## src/rtl/eco32f_wb_pkg.sv

```systemverilog
// Shared Wishbone constants and arbiter state encodings for the eco32f bus fabric.
package eco32f_wb_pkg;

    localparam logic [2:0] CTI_CLASSIC = 3'b000;
    localparam logic [2:0] CTI_INCR    = 3'b010;
    localparam logic [2:0] CTI_EOB     = 3'b111;
    localparam logic [1:0] BTE_WRAP8   = 2'b10;

    typedef enum logic [1:0] {
        IDLE  = 2'd0,
        GNT_I = 2'd1,
        GNT_D = 2'd2
    } grant_e;

    typedef enum logic {
        MST_I = 1'b0,
        MST_D = 1'b1
    } master_e;

endpackage

```

## src/rtl/eco32f_wb_arbiter_if.sv

```systemverilog
// Wishbone B3 request/response bundle; read data bypasses the arbiter, so dat is write data only.
interface eco32f_wb_arbiter_if;
    logic [31:0] adr;
    logic        stb;
    logic        cyc;
    logic [3:0]  sel;
    logic        we;
    logic [2:0]  cti;
    logic [1:0]  bte;
    logic [31:0] dat;
    logic        ack;
    logic        err;

    modport master (output adr, stb, cyc, sel, we, cti, bte, dat, input ack, err);
    modport slave  (input adr, stb, cyc, sel, we, cti, bte, dat, output ack, err);
endinterface

```

## src/rtl/eco32f_wb_watchdog.sv

```systemverilog
// Stall counter: counts cycles of an outstanding strobe and pulses expired at TIMEOUT (0 disables).
module eco32f_wb_watchdog #(
    parameter int TIMEOUT = 255
) (
    input  logic clk,
    input  logic rst,
    input  logic run,
    input  logic clr,
    output logic expired
);
    localparam int W = (TIMEOUT > 0) ? $clog2(TIMEOUT + 1) : 1;

    logic [W-1:0] cnt_q;

    assign expired = (TIMEOUT != 0) && (cnt_q == W'(TIMEOUT));

    always_ff @(posedge clk) begin
        if (rst || clr || expired || !run || TIMEOUT == 0)
            cnt_q <= '0;
        else
            cnt_q <= cnt_q + 1'b1;
    end
endmodule

```

## src/rtl/eco32f_wb_arbiter.sv

```systemverilog
// Fetch/LSU to external bus arbiter; grant is held for a whole cyc so wrap refills never interleave.
module eco32f_wb_arbiter
    import eco32f_wb_pkg::*;
#(
    parameter int TIMEOUT = 255
) (
    input  logic                        clk,
    input  logic                        rst,
    eco32f_wb_arbiter_if.slave          iwbm,
    eco32f_wb_arbiter_if.slave          dwbm,
    eco32f_wb_arbiter_if.master         wbs
);
    grant_e  grant_q, grant_d;
    master_e last_q, last_d;
    logic    stb_g;
    logic    tmo;

    always_ff @(posedge clk) begin
        if (rst) begin
            grant_q <= IDLE;
            last_q  <= MST_I;
        end else begin
            grant_q <= grant_d;
            last_q  <= last_d;
        end
    end

    always_comb begin
        grant_d = grant_q;
        last_d  = last_q;
        case (grant_q)
            IDLE: begin
                if (iwbm.cyc && dwbm.cyc)
                    grant_d = (last_q == MST_I) ? GNT_D : GNT_I;
                else if (iwbm.cyc)
                    grant_d = GNT_I;
                else if (dwbm.cyc)
                    grant_d = GNT_D;
            end
            GNT_I: if (!iwbm.cyc) grant_d = dwbm.cyc ? GNT_D : IDLE;
            GNT_D: if (!dwbm.cyc) grant_d = iwbm.cyc ? GNT_I : IDLE;
            default: grant_d = IDLE;
        endcase
        if (grant_d == GNT_I && grant_q != GNT_I) last_d = MST_I;
        if (grant_d == GNT_D && grant_q != GNT_D) last_d = MST_D;
    end

    // Fetch has no byte lanes or writes: present full-word reads to the slave.
    always_comb begin
        wbs.adr = '0;
        wbs.stb = 1'b0;
        wbs.cyc = 1'b0;
        wbs.sel = '0;
        wbs.we  = 1'b0;
        wbs.cti = '0;
        wbs.bte = '0;
        wbs.dat = '0;
        stb_g   = 1'b0;
        case (grant_q)
            GNT_I: begin
                wbs.adr = iwbm.adr;
                wbs.stb = iwbm.stb;
                wbs.cyc = iwbm.cyc;
                wbs.sel = 4'b1111;
                wbs.cti = iwbm.cti;
                wbs.bte = iwbm.bte;
                stb_g   = iwbm.stb;
            end
            GNT_D: begin
                wbs.adr = dwbm.adr;
                wbs.stb = dwbm.stb;
                wbs.cyc = dwbm.cyc;
                wbs.sel = dwbm.sel;
                wbs.we  = dwbm.we;
                wbs.cti = dwbm.cti;
                wbs.bte = dwbm.bte;
                wbs.dat = dwbm.dat;
                stb_g   = dwbm.stb;
            end
            default: ;
        endcase
        // Abandon the hung access on the bus in the cycle the synthetic err is returned.
        if (tmo) begin
            wbs.stb = 1'b0;
            wbs.cyc = 1'b0;
        end
    end

    eco32f_wb_watchdog #(.TIMEOUT(TIMEOUT)) u_wdog (
        .clk     (clk),
        .rst     (rst),
        .run     (stb_g && !wbs.ack && !wbs.err),
        .clr     (grant_d != grant_q),
        .expired (tmo)
    );

    assign iwbm.ack = wbs.ack && grant_q == GNT_I && iwbm.stb;
    assign iwbm.err = (wbs.err || tmo) && grant_q == GNT_I && iwbm.stb;
    assign dwbm.ack = wbs.ack && grant_q == GNT_D && dwbm.stb;
    assign dwbm.err = (wbs.err || tmo) && grant_q == GNT_D && dwbm.stb;
endmodule

```

## src/flat_wrapper.sv

```systemverilog
// flat-port wrapper written by rule: the top's interface ports become plain ports
module eco32f_wb_arbiter_flat import eco32f_wb_pkg::*;
#(
    parameter int TIMEOUT = 255
)
  (clk, rst, iwbm_adr, iwbm_stb, iwbm_cyc, iwbm_sel, iwbm_we, iwbm_cti, iwbm_bte, iwbm_dat, iwbm_ack, iwbm_err, dwbm_adr, dwbm_stb, dwbm_cyc, dwbm_sel, dwbm_we, dwbm_cti, dwbm_bte, dwbm_dat, dwbm_ack, dwbm_err, wbs_adr, wbs_stb, wbs_cyc, wbs_sel, wbs_we, wbs_cti, wbs_bte, wbs_dat, wbs_ack, wbs_err);
  eco32f_wb_arbiter_if iwbm_i ();
  eco32f_wb_arbiter_if dwbm_i ();
  eco32f_wb_arbiter_if wbs_i ();
  input  logic clk;
  input  logic rst;
  input wire logic [$bits(iwbm_i.adr)-1:0] iwbm_adr;
  input wire logic [$bits(iwbm_i.stb)-1:0] iwbm_stb;
  input wire logic [$bits(iwbm_i.cyc)-1:0] iwbm_cyc;
  input wire logic [$bits(iwbm_i.sel)-1:0] iwbm_sel;
  input wire logic [$bits(iwbm_i.we)-1:0] iwbm_we;
  input wire logic [$bits(iwbm_i.cti)-1:0] iwbm_cti;
  input wire logic [$bits(iwbm_i.bte)-1:0] iwbm_bte;
  input wire logic [$bits(iwbm_i.dat)-1:0] iwbm_dat;
  output wire logic [$bits(iwbm_i.ack)-1:0] iwbm_ack;
  output wire logic [$bits(iwbm_i.err)-1:0] iwbm_err;
  input wire logic [$bits(dwbm_i.adr)-1:0] dwbm_adr;
  input wire logic [$bits(dwbm_i.stb)-1:0] dwbm_stb;
  input wire logic [$bits(dwbm_i.cyc)-1:0] dwbm_cyc;
  input wire logic [$bits(dwbm_i.sel)-1:0] dwbm_sel;
  input wire logic [$bits(dwbm_i.we)-1:0] dwbm_we;
  input wire logic [$bits(dwbm_i.cti)-1:0] dwbm_cti;
  input wire logic [$bits(dwbm_i.bte)-1:0] dwbm_bte;
  input wire logic [$bits(dwbm_i.dat)-1:0] dwbm_dat;
  output wire logic [$bits(dwbm_i.ack)-1:0] dwbm_ack;
  output wire logic [$bits(dwbm_i.err)-1:0] dwbm_err;
  output wire logic [$bits(wbs_i.adr)-1:0] wbs_adr;
  output wire logic [$bits(wbs_i.stb)-1:0] wbs_stb;
  output wire logic [$bits(wbs_i.cyc)-1:0] wbs_cyc;
  output wire logic [$bits(wbs_i.sel)-1:0] wbs_sel;
  output wire logic [$bits(wbs_i.we)-1:0] wbs_we;
  output wire logic [$bits(wbs_i.cti)-1:0] wbs_cti;
  output wire logic [$bits(wbs_i.bte)-1:0] wbs_bte;
  output wire logic [$bits(wbs_i.dat)-1:0] wbs_dat;
  input wire logic [$bits(wbs_i.ack)-1:0] wbs_ack;
  input wire logic [$bits(wbs_i.err)-1:0] wbs_err;
  assign iwbm_i.adr = iwbm_adr;
  assign iwbm_i.stb = iwbm_stb;
  assign iwbm_i.cyc = iwbm_cyc;
  assign iwbm_i.sel = iwbm_sel;
  assign iwbm_i.we = iwbm_we;
  assign iwbm_i.cti = iwbm_cti;
  assign iwbm_i.bte = iwbm_bte;
  assign iwbm_i.dat = iwbm_dat;
  assign iwbm_ack = iwbm_i.ack;
  assign iwbm_err = iwbm_i.err;
  assign dwbm_i.adr = dwbm_adr;
  assign dwbm_i.stb = dwbm_stb;
  assign dwbm_i.cyc = dwbm_cyc;
  assign dwbm_i.sel = dwbm_sel;
  assign dwbm_i.we = dwbm_we;
  assign dwbm_i.cti = dwbm_cti;
  assign dwbm_i.bte = dwbm_bte;
  assign dwbm_i.dat = dwbm_dat;
  assign dwbm_ack = dwbm_i.ack;
  assign dwbm_err = dwbm_i.err;
  assign wbs_adr = wbs_i.adr;
  assign wbs_stb = wbs_i.stb;
  assign wbs_cyc = wbs_i.cyc;
  assign wbs_sel = wbs_i.sel;
  assign wbs_we = wbs_i.we;
  assign wbs_cti = wbs_i.cti;
  assign wbs_bte = wbs_i.bte;
  assign wbs_dat = wbs_i.dat;
  assign wbs_i.ack = wbs_ack;
  assign wbs_i.err = wbs_err;
  eco32f_wb_arbiter #(.TIMEOUT(TIMEOUT)) u_core (.clk(clk), .rst(rst), .iwbm(iwbm_i), .dwbm(dwbm_i), .wbs(wbs_i));
endmodule
```

## config.mk

```make
export PLATFORM = ihp-sg13g2
export DESIGN_NAME = eco32f_wb_arbiter_flat
export DESIGN_NICKNAME = d
export VERILOG_FILES = /design/src/rtl/eco32f_wb_pkg.sv /design/src/rtl/eco32f_wb_arbiter_if.sv /design/src/rtl/eco32f_wb_watchdog.sv /design/src/rtl/eco32f_wb_arbiter.sv /design/src/flat_wrapper.sv
export SDC_FILE = /design/constraint.sdc
export NUM_CORES = 1
export LEC_CHECK = 0
export BUFFER_PORTS_ARGS = -buffer_cell sg13g2_buf_2
export CORE_MARGIN = 25
export CORE_UTILIZATION = 34
export CTS_BUF_LIST = sg13g2_buf_16
export CTS_CLUSTER_SIZE = 7
export DETAILED_ROUTE_END_ITERATION = 16
export GPL_ROUTABILITY_DRIVEN = 0
export MAX_ROUTING_LAYER = Metal4
export PLACE_DENSITY_LB_ADDON = 0.3
export SYNTH_ARGS = -nofsm -noshare
export SYNTH_HDL_FRONTEND = slang
export SYNTH_HIERARCHICAL = 1
export SYNTH_SLANG_ARGS = --single-unit
```

## constraint.sdc

```tcl
create_clock -name clk -period 1.84 [get_ports clk]
set_input_delay 0.092 -clock clk [delete_from_list [all_inputs] [get_ports clk]]
set_output_delay 0.092 -clock clk [all_outputs]
set_load 0.05 [all_outputs]
```

[Word level (Yosys, flattened, before mapping)]
Index checks and enable logic that the tools add are counted.
Storage, ports and cells
  bits in registers: 11
  latch bits: 0
  bits in writable memories: 0
  bits in read-only memories: 0
  bits of input ports: 156
  output and inout bits: 80
  logic and storage cells: 55
  memories: 0
Operators by class
  add/subtract/negate cells: 1
  $mul: 0
  divide/modulo/power cells: 0
  magnitude comparators: 0
  eq/ne operators: 8
  shifts and indexed selects: 0
  multiplexer cells: 21
  bitwise gates (word level): 0
  reductions and logical operators: 22
Operator list (count)
  $pmux 32 s2: 1
  $mux 32: 1
  $mux 2: 7
  $logic_and 1x1->1: 13
  $add 8x1->8 const B: 1
  $eq 8x8->1 const B: 1
  $pmux 4 s2: 1
  $mux 1: 6
  $pmux 2 s3: 1
  $pmux 3 s2: 1
  $eq 2x1->1 const B: 2
  $eq 2x2->1 const B: 2
  $logic_or 1x1->1: 4
  $pmux 1 s2: 2
  $pmux 2 s2: 1
  $logic_not 1->1: 3
  $logic_not 2->1: 1
  $ne 2x1->1 const B: 1
  $ne 2x2->1: 1
  $ne 2x2->1 const B: 1
  $reduce_bool 2->1: 1

[Longest topological paths before layout]
Gate-level depths: netlist (run 1).
  depth after elaboration: 8
  gate-level depth with buffers: 8
  mapped depth without buffers: 6

[Hierarchy]
The synthesis (run 1) kept the hierarchy.
By module, submodules not included
  eco32f_wb_arbiter: times used 1, cells an instance 161, area each 1667.8 um2
  eco32f_wb_watchdog: times used 1, cells an instance 38, area each 687.7 um2

[Worst setup path after synthesis (run 1)]
OpenSTA, ideal clock, no wires.
  path type: register to output
  start: register u_core.u_wdog.cnt_q[1]
  end: output dwbm_err
  arrival: 1107 ps
  path slack: 641 ps
  cell stages (with the launch flop): 6
  buffers on the path: 0
  cells stage by stage: dfrbpq_1 nand4_1 nor3_2 and2_1 nor2_1 nor2_1
Between the ends
  word-level cells in the longest chain between the ends: 4
RTL lines
  start, declared: RTL line eco32f_wb_watchdog.sv:13  | logic [W-1:0] cnt_q;
  start signal, assigned: RTL line eco32f_wb_watchdog.sv:21  | cnt_q <= cnt_q + 1'b1;
  $eq 8x8->1: RTL line eco32f_wb_watchdog.sv:15  | assign expired = (TIMEOUT != 0) && (cnt_q == W'(TIMEOUT));
  via u_core.tmo: RTL line eco32f_wb_arbiter.sv:16  | logic tmo;
  $logic_or 1x1->1: RTL line eco32f_wb_arbiter.sv:100  | assign dwbm.err = (wbs.err || tmo) && grant_q == GNT_D && dwbm.stb;
  $logic_and 1x1->1 (2 in series): RTL line eco32f_wb_arbiter.sv:100
  end, declared: RTL line flat_wrapper.sv:31  | output wire logic [$bits(dwbm_i.err)-1:0] dwbm_err;
The timed path passes the listed nets, and every way through them passes these cells.

[Worst setup path in the final report (run 1)]
  start: register u_core.grant_q[0]
  end: output wbs_adr[20]
Between the ends
  word-level cells in the longest chain between the ends: 2
RTL lines
  start, declared: RTL line eco32f_wb_arbiter.sv:13  | grant_e grant_q, grant_d;
  start signal, assigned: RTL line eco32f_wb_arbiter.sv:23  | grant_q <= grant_d;
  $eq 2x2->1 or $eq 2x1->1 (tied branches): RTL line eco32f_wb_arbiter.sv:59  | case (grant_q)
  $pmux 32 s2 *: RTL line eco32f_wb_arbiter.sv:59
  end, declared: RTL line flat_wrapper.sv:32  | output wire logic [$bits(wbs_i.adr)-1:0] wbs_adr;
Every way passes the cells marked *; elsewhere a longest branch is shown, timed or not.

==> impl_metrics.ini, run 1 <==
[status]
status = finished, final reports clean

[die]
dieArea_mm2 = 0.0178
taps = 0
die_width_um = 133
ios = 236
die_y_um = 133
coreArea_mm2 = 0.00655
rows = 21
initial_utilization = 0.360

[cells_and_area]
area_growth_pct = 79.9
drive_above_1_share = 0.494
final_cell_mix = buf_2, inv_1, a22oi_1
final_cell_area_mm2 = 0.00424
num_antenna_cells = 0
multiInputGateArea_mm2 = 0.00132
seq_area_um2 = 539
nFillCells = 370
mostFrequentLayoutCell = buf_2
nNetsFinal = 572

[clock_network]
htree_levels = 1
ctsResizeCount = 0
postCtsHoldBufs = 0
clk_path_buf_depth = 2
cts-root-buf = buf_16
clk_pin_slew_ns = 0.02
cts_tree = built
cts_inserted_buffers = 3
cts_sinks = 11
cts_setup_buffers = 0
insertion_delay_ns = 0.12

[sta]
hold_violations = 0
rsz0062_at_grt = false
fin_hold_ws_ns = 0.169
drv_fanout = 0
period_minus_slack_ns = 1.44
timing.final.crit_share = 0.780
final.setup.worst_slack_ns = 0.405
slew_headroom = 0.871
setup_tns_ns = 0
tightest_slew_ns = 0.323
max_freq_ghz = 0.697
setup_viol = 0
maxSlewViolCount = 0
clock_skew_ns = 0.000516

[global_routing]
grt_usage = 0.121
overflow = 0
grt_max_degree = 9
first_global_vias = 1890
grt_pass1_wl_um = 16200
antenna_found_initial = 0

[hold_path]
min_to = u_core/grant_q[0]$_SDFF_PP0_
worstHoldStart = iwbm_cyc
min_path_type = in -> reg
whs_path_depth = 3

[worst_setup_path]
rrSetupSlack_ns = 0.59
end_kind = output pin
r2r_end = u_core/u_wdog/cnt_q[5]$_SDFF_PP0_
required_ns = 1.75
crit_slowest_cell = dfrbpq_1
crit_top_cell = buf_1
critPathArrivalTime_ns = 1.34
crit_buf_inv = 5
crit_chain = nor2b_1, buf_1, buf_1, buf_1, a22oi_1, inv_1, buf_2
r2r-start = u_core/grant_q[0]$_SDFF_PP0_
cpLargestDelayFamily = buffers and inverters
max_stage_delay_ns = 0.25
crit_type = reg -> out
crit_path_start_kind = flop
reg2reg_depth = 6
critical_path.max_fanout = 7

[detailed_routing]
antenna_left = 0
drc = 0
dr.pass1.iters = 4
drtIter0Drc = 131
wl_per_cell_um = 29.8
via_per_inst = 4.79
via_count = 1989
routed_wl_um = 12400

[place]
port_buffers = 198
place_area_mm2 = 0.00410
post-place-ws_ns = 0.540
hpwl_um = 11400

[power_and_ir_drop]
clock_power_share = 0.284
power_frac_comb = 0.413
power_density_mw_per_mm2 = 260
p_seq_frac = 0.303
intPower_uw = 733
leakagePower_uw = 0.174
p_sw_frac = 0.336
peakVddDrop_uv = 3250
totalPowerFinal_uw = 1100
netSwitchingPower_uw = 371

[job]
cap_violations = 0

[synth]
ys_seq_area_frac = 0.229
syn_inst = 199
ys_ff_latch = 11
syn_avg_cell_area_um2 = 11.8
netlist_area_mm2 = 0.00236
synth_warnings = 5
synth.distinct_cells = 28
[cells in the mapped netlist]
cell type,n,share of area
nand4_1,1,0.0046
or2_1,1,0.0039
nand3b_1,1,0.0054
a22oi_1,39,0.18
inv_1,41,0.095
buf_2,5,0.019
and3_1,3,0.016
nor3_2,2,0.014
o21ai_1,7,0.027
nand2b_1,2,0.0077
or3_1,2,0.011
a21oi_1,3,0.012
buf_8,9,0.090
nand3_1,1,0.0039
a221oi_1,1,0.0062
nor2b_2,1,0.0054
nor2_1,13,0.040
mux2_1,1,0.0077
or2_2,1,0.0046
tiehi,2,0.0062
nand2_1,5,0.015
nor2b_1,3,0.012
xor2_1,2,0.012
a21o_1,4,0.022
dfrbpq_1,11,0.23
xnor2_1,2,0.012
and2_1,35,0.13
nor4_1,1,0.0046
[layout make-up]
type | instances | share of cell area
Inverter | 41 | 0.0526
Clock inverter | 1 | 0.00128
Clock buffer | 3 | 0.0321
Tie cell | 11 | 0.0188
Timing Repair Buffer | 217 | 0.456
Sequential cell | 11 | 0.127
Multi-Input combinational cell | 131 | 0.312
[sequential cells by signal (all words and copies together) (netlist names)]
name / count
u_core/u_wdog/cnt_q: 8
u_core/grant_q: 2
u_core/last_q: 1
[through the flow]
stage               utilization  instances
floorplan                     -        208
global placement          0.625        411
detailed placement        0.625        411
CTS                       0.647        415
global route              0.647        415
finish                    0.647        415
[routing by layer]
metal   up-vias  global-route usage  wire length, um
Metal3       28               0.141             5630
Metal1     1083                   -                -
Metal2      878               0.214             6490
Metal4        0             0.00286              251
Metal5        -                   -                0
[cells by family after synthesis]
logic type,Yosys count,share of synthesized area
flip-flops,11,0.229
AND/OR/NAND/NOR,72,0.283
other,2,0.00616
buffers and inverters,55,0.204
multiplexers,1,0.00770
XOR/XNOR,4,0.0246
AO/OA/AOI/OAI,54,0.246
[power groups by stage]
| stage | clock, uW | sequential [uW] | combinational [uW] |
|---|---|---|---|
| 2_1_floorplan | 0 | 336 | 288 |
| 3_3_place_gp | 0 | 337 | 449 |
| 3_5_place_dp | 0 | 337 | 453 |
| 4_1_cts | 318 | 335 | 455 |
| 5_1_grt | 330 | 335 | 481 |
| 6_report | 314 | 335 | 455 |
[tightest hold or removal path: stages]
cell	delay, ns
buf_2	0.09
nand2b_1	0.05
a21oi_1	0.03
[how the worst max path moves through the flow]
stage | from | to | slack [ns] | depth (start not counted)
2_1_floorplan | u_core/u_wdog/cnt_q[1]$_SDFF_PP0_ | dwbm_err | 0.64 | 5
3_3_place_gp | u_core/grant_q[0]$_SDFF_PP0_ | wbs_adr[25] | 0.55 | 7
3_5_place_dp | u_core/grant_q[0]$_SDFF_PP0_ | wbs_adr[20] | 0.54 | 7
4_1_cts | u_core/grant_q[0]$_SDFF_PP0_ | wbs_adr[20] | 0.39 | 7
5_1_grt | u_core/grant_q[0]$_SDFF_PP0_ | wbs_adr[22] | 0.30 | 7
6_report | u_core/grant_q[0]$_SDFF_PP0_ | wbs_adr[20] | 0.40 | 7
(Power assumes the default switching activity.)
==> inputs of run 2 (changes only) <==
--- a/config.mk
+++ b/config.mk
@@ -7,7 +7,7 @@
 export LEC_CHECK = 0
 export BUFFER_PORTS_ARGS = -buffer_cell sg13g2_buf_2
 export CORE_MARGIN = 25
-export CORE_UTILIZATION = 34
+export CORE_UTILIZATION = 32
 export CTS_BUF_LIST = sg13g2_buf_16
 export CTS_CLUSTER_SIZE = 7
 export DETAILED_ROUTE_END_ITERATION = 16
==> constraint.sdc (replaced) <==
create_clock -name clk -period 1.5 [get_ports clk]
set_input_delay 0.075 -clock clk [delete_from_list [all_inputs] [get_ports clk]]
set_output_delay 0.075 -clock clk [all_outputs]
set_load 0.05 [all_outputs]
==> impl_metrics.ini, run 2 (synthesis gave the netlist of run 1 again) <==
[detailed_routing]
drtIter0Drc = 129
antenna_left = 0
metal3WireLength_um = 5900
drc = 0
via_per_inst = 4.84
dr.pass1.iters = 5
dr_wl_metal4_um = 211
via_count = 2018
routed_wl_um = 12500
routedLengthmetal2_um = 6380
wl_per_cell_um = 30.0

[worst_setup_path]
r2r_end = u_core/u_wdog/cnt_q[5]$_SDFF_PP0_
crit_path_start_kind = flop
critPathArrivalTime_ns = 1.31
rrSetupSlack_ns = 0.33
required_ns = 1.42
max_stage_delay_ns = 0.24
crit_chain = nor2b_2, buf_2, buf_1, buf_1, a22oi_1, inv_1, buf_2
critical_path.max_fanout = 8
reg2reg_depth = 5
r2r-start = u_core/grant_q[0]$_SDFF_PP0_
end_kind = output pin
crit_slowest_cell = dfrbpq_1
crit_type = reg -> out

[cells_and_area]
final_util = 0.603
final_cell_area_mm2 = 0.00426
largest_reg_flops = 8
top_register = u_core/u_wdog/cnt_q
final_cell_mix = buf_2, inv_1, a22oi_1
area_growth_pct = 80.9
drive_above_1_share = 0.501
num_antenna_cells = 0
mostFrequentLayoutCell = buf_2
top_regs = u_core/u_wdog/cnt_q x8, u_core/grant_q x2, u_core/last_q x1
nNetsFinal = 574
nFillCells = 433

[clock_network]
clk_path_buf_depth = 2
htree_levels = 1
insertion_delay_ns = 0.12
cts_sinks = 11
cts_inserted_buffers = 3
cts_setup_buffers = 0
cts_tree = built
postCtsHoldBufs = 0
clk_pin_slew_ns = 0.02
cts-root-buf = buf_16
ctsResizeCount = 0

[global_routing]
antenna_found_initial = 0
grt_usage = 0.117
grt_max_degree = 9
grt_pass1_wl_um = 16100
first_global_vias = 1996
overflow = 0

[job]
cap_violations = 0

[die]
ios = 236
die_y_um = 136
die_width_um = 136
rows = 22
dieArea_mm2 = 0.0184
initial_utilization = 0.334
coreArea_mm2 = 0.00707
taps = 0

[place]
post-place-ws_ns = 0.221
hpwl_um = 11400
place_area_mm2 = 0.00412
port_buffers = 198

[status]
status = finished, final reports clean

[power_and_ir_drop]
peakVddDrop_uv = 2810
leakagePower_uw = 0.202
power_density_mw_per_mm2 = 319

[hold_path]
min_to = u_core/grant_q[0]$_SDFF_PP0_
worstHoldStart = iwbm_cyc
min_path_type = in -> reg
whs_path_depth = 3

[sta]
final.setup.worst_slack_ns = 0.117
slew_headroom = 0.918
fin_hold_ws_ns = 0.150
setup_tns_ns = 0
max_freq_ghz = 0.723
clock_skew_ns = 0.000248
rsz0062_at_grt = false
maxSlewViolCount = 0
drv_fanout = 0
hold_violations = 0
period_minus_slack_ns = 1.38
tightest_slew_ns = 0.205
setup_viol = 0
timing.final.crit_share = 0.922
run 2: changes by cell type in the layout (fill, tap and decap cells not counted):
cell / previous run / this run
buf_1: 19 / 18
buf_2: 198 / 201
nor2b_1: 3 / 2
nor2b_2: 1 / 2
run 2: cell type report:
class | count | area [um^2] | share of cell area
inverters | 41 | 223 | 0.0523
flip-flops and latches | 11 | 539 | 0.126
tie cells | 11 | 79.8 | 0.0187
repair buffers | 219 | 1950 | 0.458
clock inverters | 1 | 5.44 | 0.00128
multi-input cells | 131 | 1330 | 0.311
clock buffers | 3 | 136 | 0.0319
run 2: worst max-delay path: cells and delay by family (launching register included):
family	cells	cell delay (ns)
buffers and inverters	5	0.64
flip-flops	1	0.24
AND/OR/NAND/NOR	1	0.21
AO/OA/AOI/OAI	1	0.09
run 2: metrics by stage:
step / total power [uW] / cells
3_3_place_gp: 967 / 413
6_report: 1360 / 417
3_5_place_dp: 973 / 413
5_1_grt: 1410 / 417
2_1_floorplan: 765 / 208
4_1_cts: 1360 / 417
run 2: worst max path at each step:
stage	start	to	slack [ns]	depth (start not counted)
after floorplan	u_core/u_wdog/cnt_q[1]$_SDFF_PP0_	dwbm_err	0.32	5
after detailed placement	u_core/grant_q[1]$_SDFF_PP0_	wbs_adr[0]	0.22	7
after CTS	u_core/grant_q[0]$_SDFF_PP0_	wbs_adr[20]	0.08	6
after global placement	u_core/grant_q[0]$_SDFF_PP0_	wbs_adr[28]	0.24	6
final	u_core/grant_q[1]$_SDFF_PP0_	wbs_cti[0]	0.12	7
after global routing	u_core/grant_q[1]$_SDFF_PP0_	wbs_dat[2]	0.001	6
run 2: report_power, final:
part           total, uW  internal, uW  switching [uW]
combinational        563           203             360
clock                384           293            91.5
sequential           411           405            5.87
run 2: metal layers:
| layer | up-vias | track usage | part of all wire |
|---|---|---|---|
| Metal1 | 1089 | - | - |
| Metal2 | 888 | 0.203 | 0.51 |
| Metal3 | 41 | 0.139 | 0.47 |
| Metal4 | 0 | 0 | 0.017 |
| Metal5 | - | - | 0 |
==> inputs of run 3 (changes only) <==
--- a/config.mk
+++ b/config.mk
@@ -5,9 +5,10 @@
 export SDC_FILE = /design/constraint.sdc
 export NUM_CORES = 1
 export LEC_CHECK = 0
+export ABC_AREA = 1
 export BUFFER_PORTS_ARGS = -buffer_cell sg13g2_buf_2
 export CORE_MARGIN = 25
-export CORE_UTILIZATION = 32
+export CORE_UTILIZATION = 34
 export CTS_BUF_LIST = sg13g2_buf_16
 export CTS_CLUSTER_SIZE = 7
 export DETAILED_ROUTE_END_ITERATION = 16
==> impl_metrics.ini, run 3 <==
[worst_setup_path]
max_stage_delay_ns = 0.25
crit_buf_inv = 6
cpLargestDelayFamily = buffers and inverters
crit_chain = inv_4, nor2_2, buf_1, inv_4, buf_1, buf_1, o21ai_1, buf_2
critPathArrivalTime_ns = 1.29
crit_path_start_kind = flop
required_ns = 1.42
end_kind = output pin
crit_slowest_cell = dfrbpq_1
crit_top_cell = buf_1
critical_path.max_fanout = 8
crit_type = reg -> out

[sta]
max_freq_ghz = 0.734
clock_skew_ns = 0.000901
setup_viol = 0
maxSlewViolCount = 0
slew_headroom = 0.933
tightest_slew_ns = 0.168
rsz0062_at_grt = false
hold_violations = 0
setup_tns_ns = 0
final.setup.worst_slack_ns = 0.138
drv_fanout = 0
period_minus_slack_ns = 1.36
timing.final.crit_share = 0.908

[global_routing]
grt_pass1_wl_um = 16700
first_global_vias = 2171
overflow = 0
grt_max_degree = 9
grt_usage = 0.111
antenna_found_initial = 0

[synth]
syn_avg_cell_area_um2 = 10.6
yosysTopAreaCellShare = 0.202
syn_inst = 251
ys_seq_area_frac = 0.202
ys_ff_latch = 11
yosysTopAreaCell = dfrbpq_1
synthTopCellsByArea = dfrbpq_1, nand2_1, o21ai_1
synth.distinct_cells = 25
ys.flop_type = dfrbpq_1
synthTopCellsByCount = nand2_1, inv_1, o21ai_1
yosysMostFrequentCell = nand2_1
synth_warnings = 5
netlist_area_mm2 = 0.00267

[power_and_ir_drop]
peakVddDrop_uv = 13900
leakagePower_uw = 0.225
power_density_mw_per_mm2 = 357

[die]
die_width_um = 139
initial_utilization = 0.349
taps = 0
coreArea_mm2 = 0.00764
rows = 23
ios = 236
die_y_um = 139
dieArea_mm2 = 0.0192

[detailed_routing]
drtIter0Drc = 118
via_per_inst = 4.66
dr.pass1.iters = 4
via_count = 2190
routed_wl_um = 11900
drc = 0
antenna_left = 0
wl_per_cell_um = 25.3

[cells_and_area]
mostFrequentLayoutCell = buf_2
final_cell_mix = buf_2, nand2_1, inv_1
top_register = u_core/u_wdog/cnt_q
drive_above_1_share = 0.462
nNetsFinal = 627
largest_reg_flops = 8
area_growth_pct = 71.0
top_regs = u_core/u_wdog/cnt_q x8, u_core/grant_q x2, u_core/last_q x1
fin_cells = 470
num_antenna_cells = 0

[hold_path]
min_path_type = in -> reg

[clock_network]
htree_levels = 1
cts_setup_buffers = 0
cts-root-buf = buf_16
cts_inserted_buffers = 3
clk_pin_slew_ns = 0.02
insertion_delay_ns = 0.12
cts_sinks = 11
cts_tree = built
clk_path_buf_depth = 2

[place]
port_buffers = 198
hpwl_um = 10900
post-place-ws_ns = 0.183
place_inst = 466

[job]
cap_violations = 0

[status]
status = finished, final reports clean
[run 3: changes by cell type after synthesis, moves of 9 or more]
cell     delta
buf_8       -9
and2_1     -33
o21ai_1    +33
nand2_1    +48
nor2b_1    +31
a22oi_1    -38
[run 3: timing repair]
action,4_1_cts,5_1_grt
hold buffers,0,0
resized for setup,0,2
endpoints found under the setup margin,0,6
[run 3: stage by stage]
stage	instance area, um^2	hold WS [ns]	util	power (uW)
2_1_floorplan	2730	0.128	-	978
3_3_place_gp	4410	0.225	0.578	1230
3_5_place_dp	4410	0.227	0.578	1240
4_1_cts	4550	0.0983	0.596	1630
5_1_grt	4560	0.108	0.597	1700
6_report	4560	0.104	0.597	1630
[run 3: kinds of logic (layout without fill, tap and decap cells)]
kind of cell,count (synthesis),in the layout,share of synthesized area
simple gates,117,117,0.374
other cells,2,11,0.00545
compound gates,53,53,0.187
buf+inv,64,274,0.210
xor+xnor,4,4,0.0218
flops,11,11,0.202
[run 3: per-layer routing]
layer / up-vias / wire length [um] / track usage / share of wire
Metal2: 946 / 6280 / 0.197 / 0.53
Metal1: 1200 / - / - / -
Metal5: - / 0 / - / 0
Metal3: 44 / 5390 / 0.131 / 0.45
Metal4: 0 / 233 / 0 / 0.020
[run 3: layout make-up]
class / count / area [um^2]
fill: 449 / 3080
tie: 11 / 79.8
timing repair buffer: 218 / 1950
inverter: 52 / 299
clock buffer: 3 / 136
multi-input combinational: 174 / 1550
sequential: 11 / 539
clock inverter: 1 / 5.44
[run 3: path summary, 6_finish.rpt]
path	from	endpoint	slack, ns	cells past startpoint
setup / recovery	u_core/grant_q[0]$_SDFF_PP0_	wbs_adr[19]	0.14	8
hold / removal	rst	u_core/last_q$_SDFFE_PP0P_	0.10	2
setup reg to reg	u_core/grant_q[1]$_SDFF_PP0_	u_core/u_wdog/cnt_q[5]$_SDFF_PP0_	0.28	9
hold reg to reg	u_core/u_wdog/cnt_q[0]$_SDFF_PP0_	u_core/u_wdog/cnt_q[0]$_SDFF_PP0_	0.32	1
[run 3: power breakdown]
| group | internal, uW | switching (uW) |
|---|---|---|
| Clock | 293 | 92.7 |
| Combinational | 266 | 556 |
| Sequential | 410 | 8.02 |
| Total | 969 | 657 |
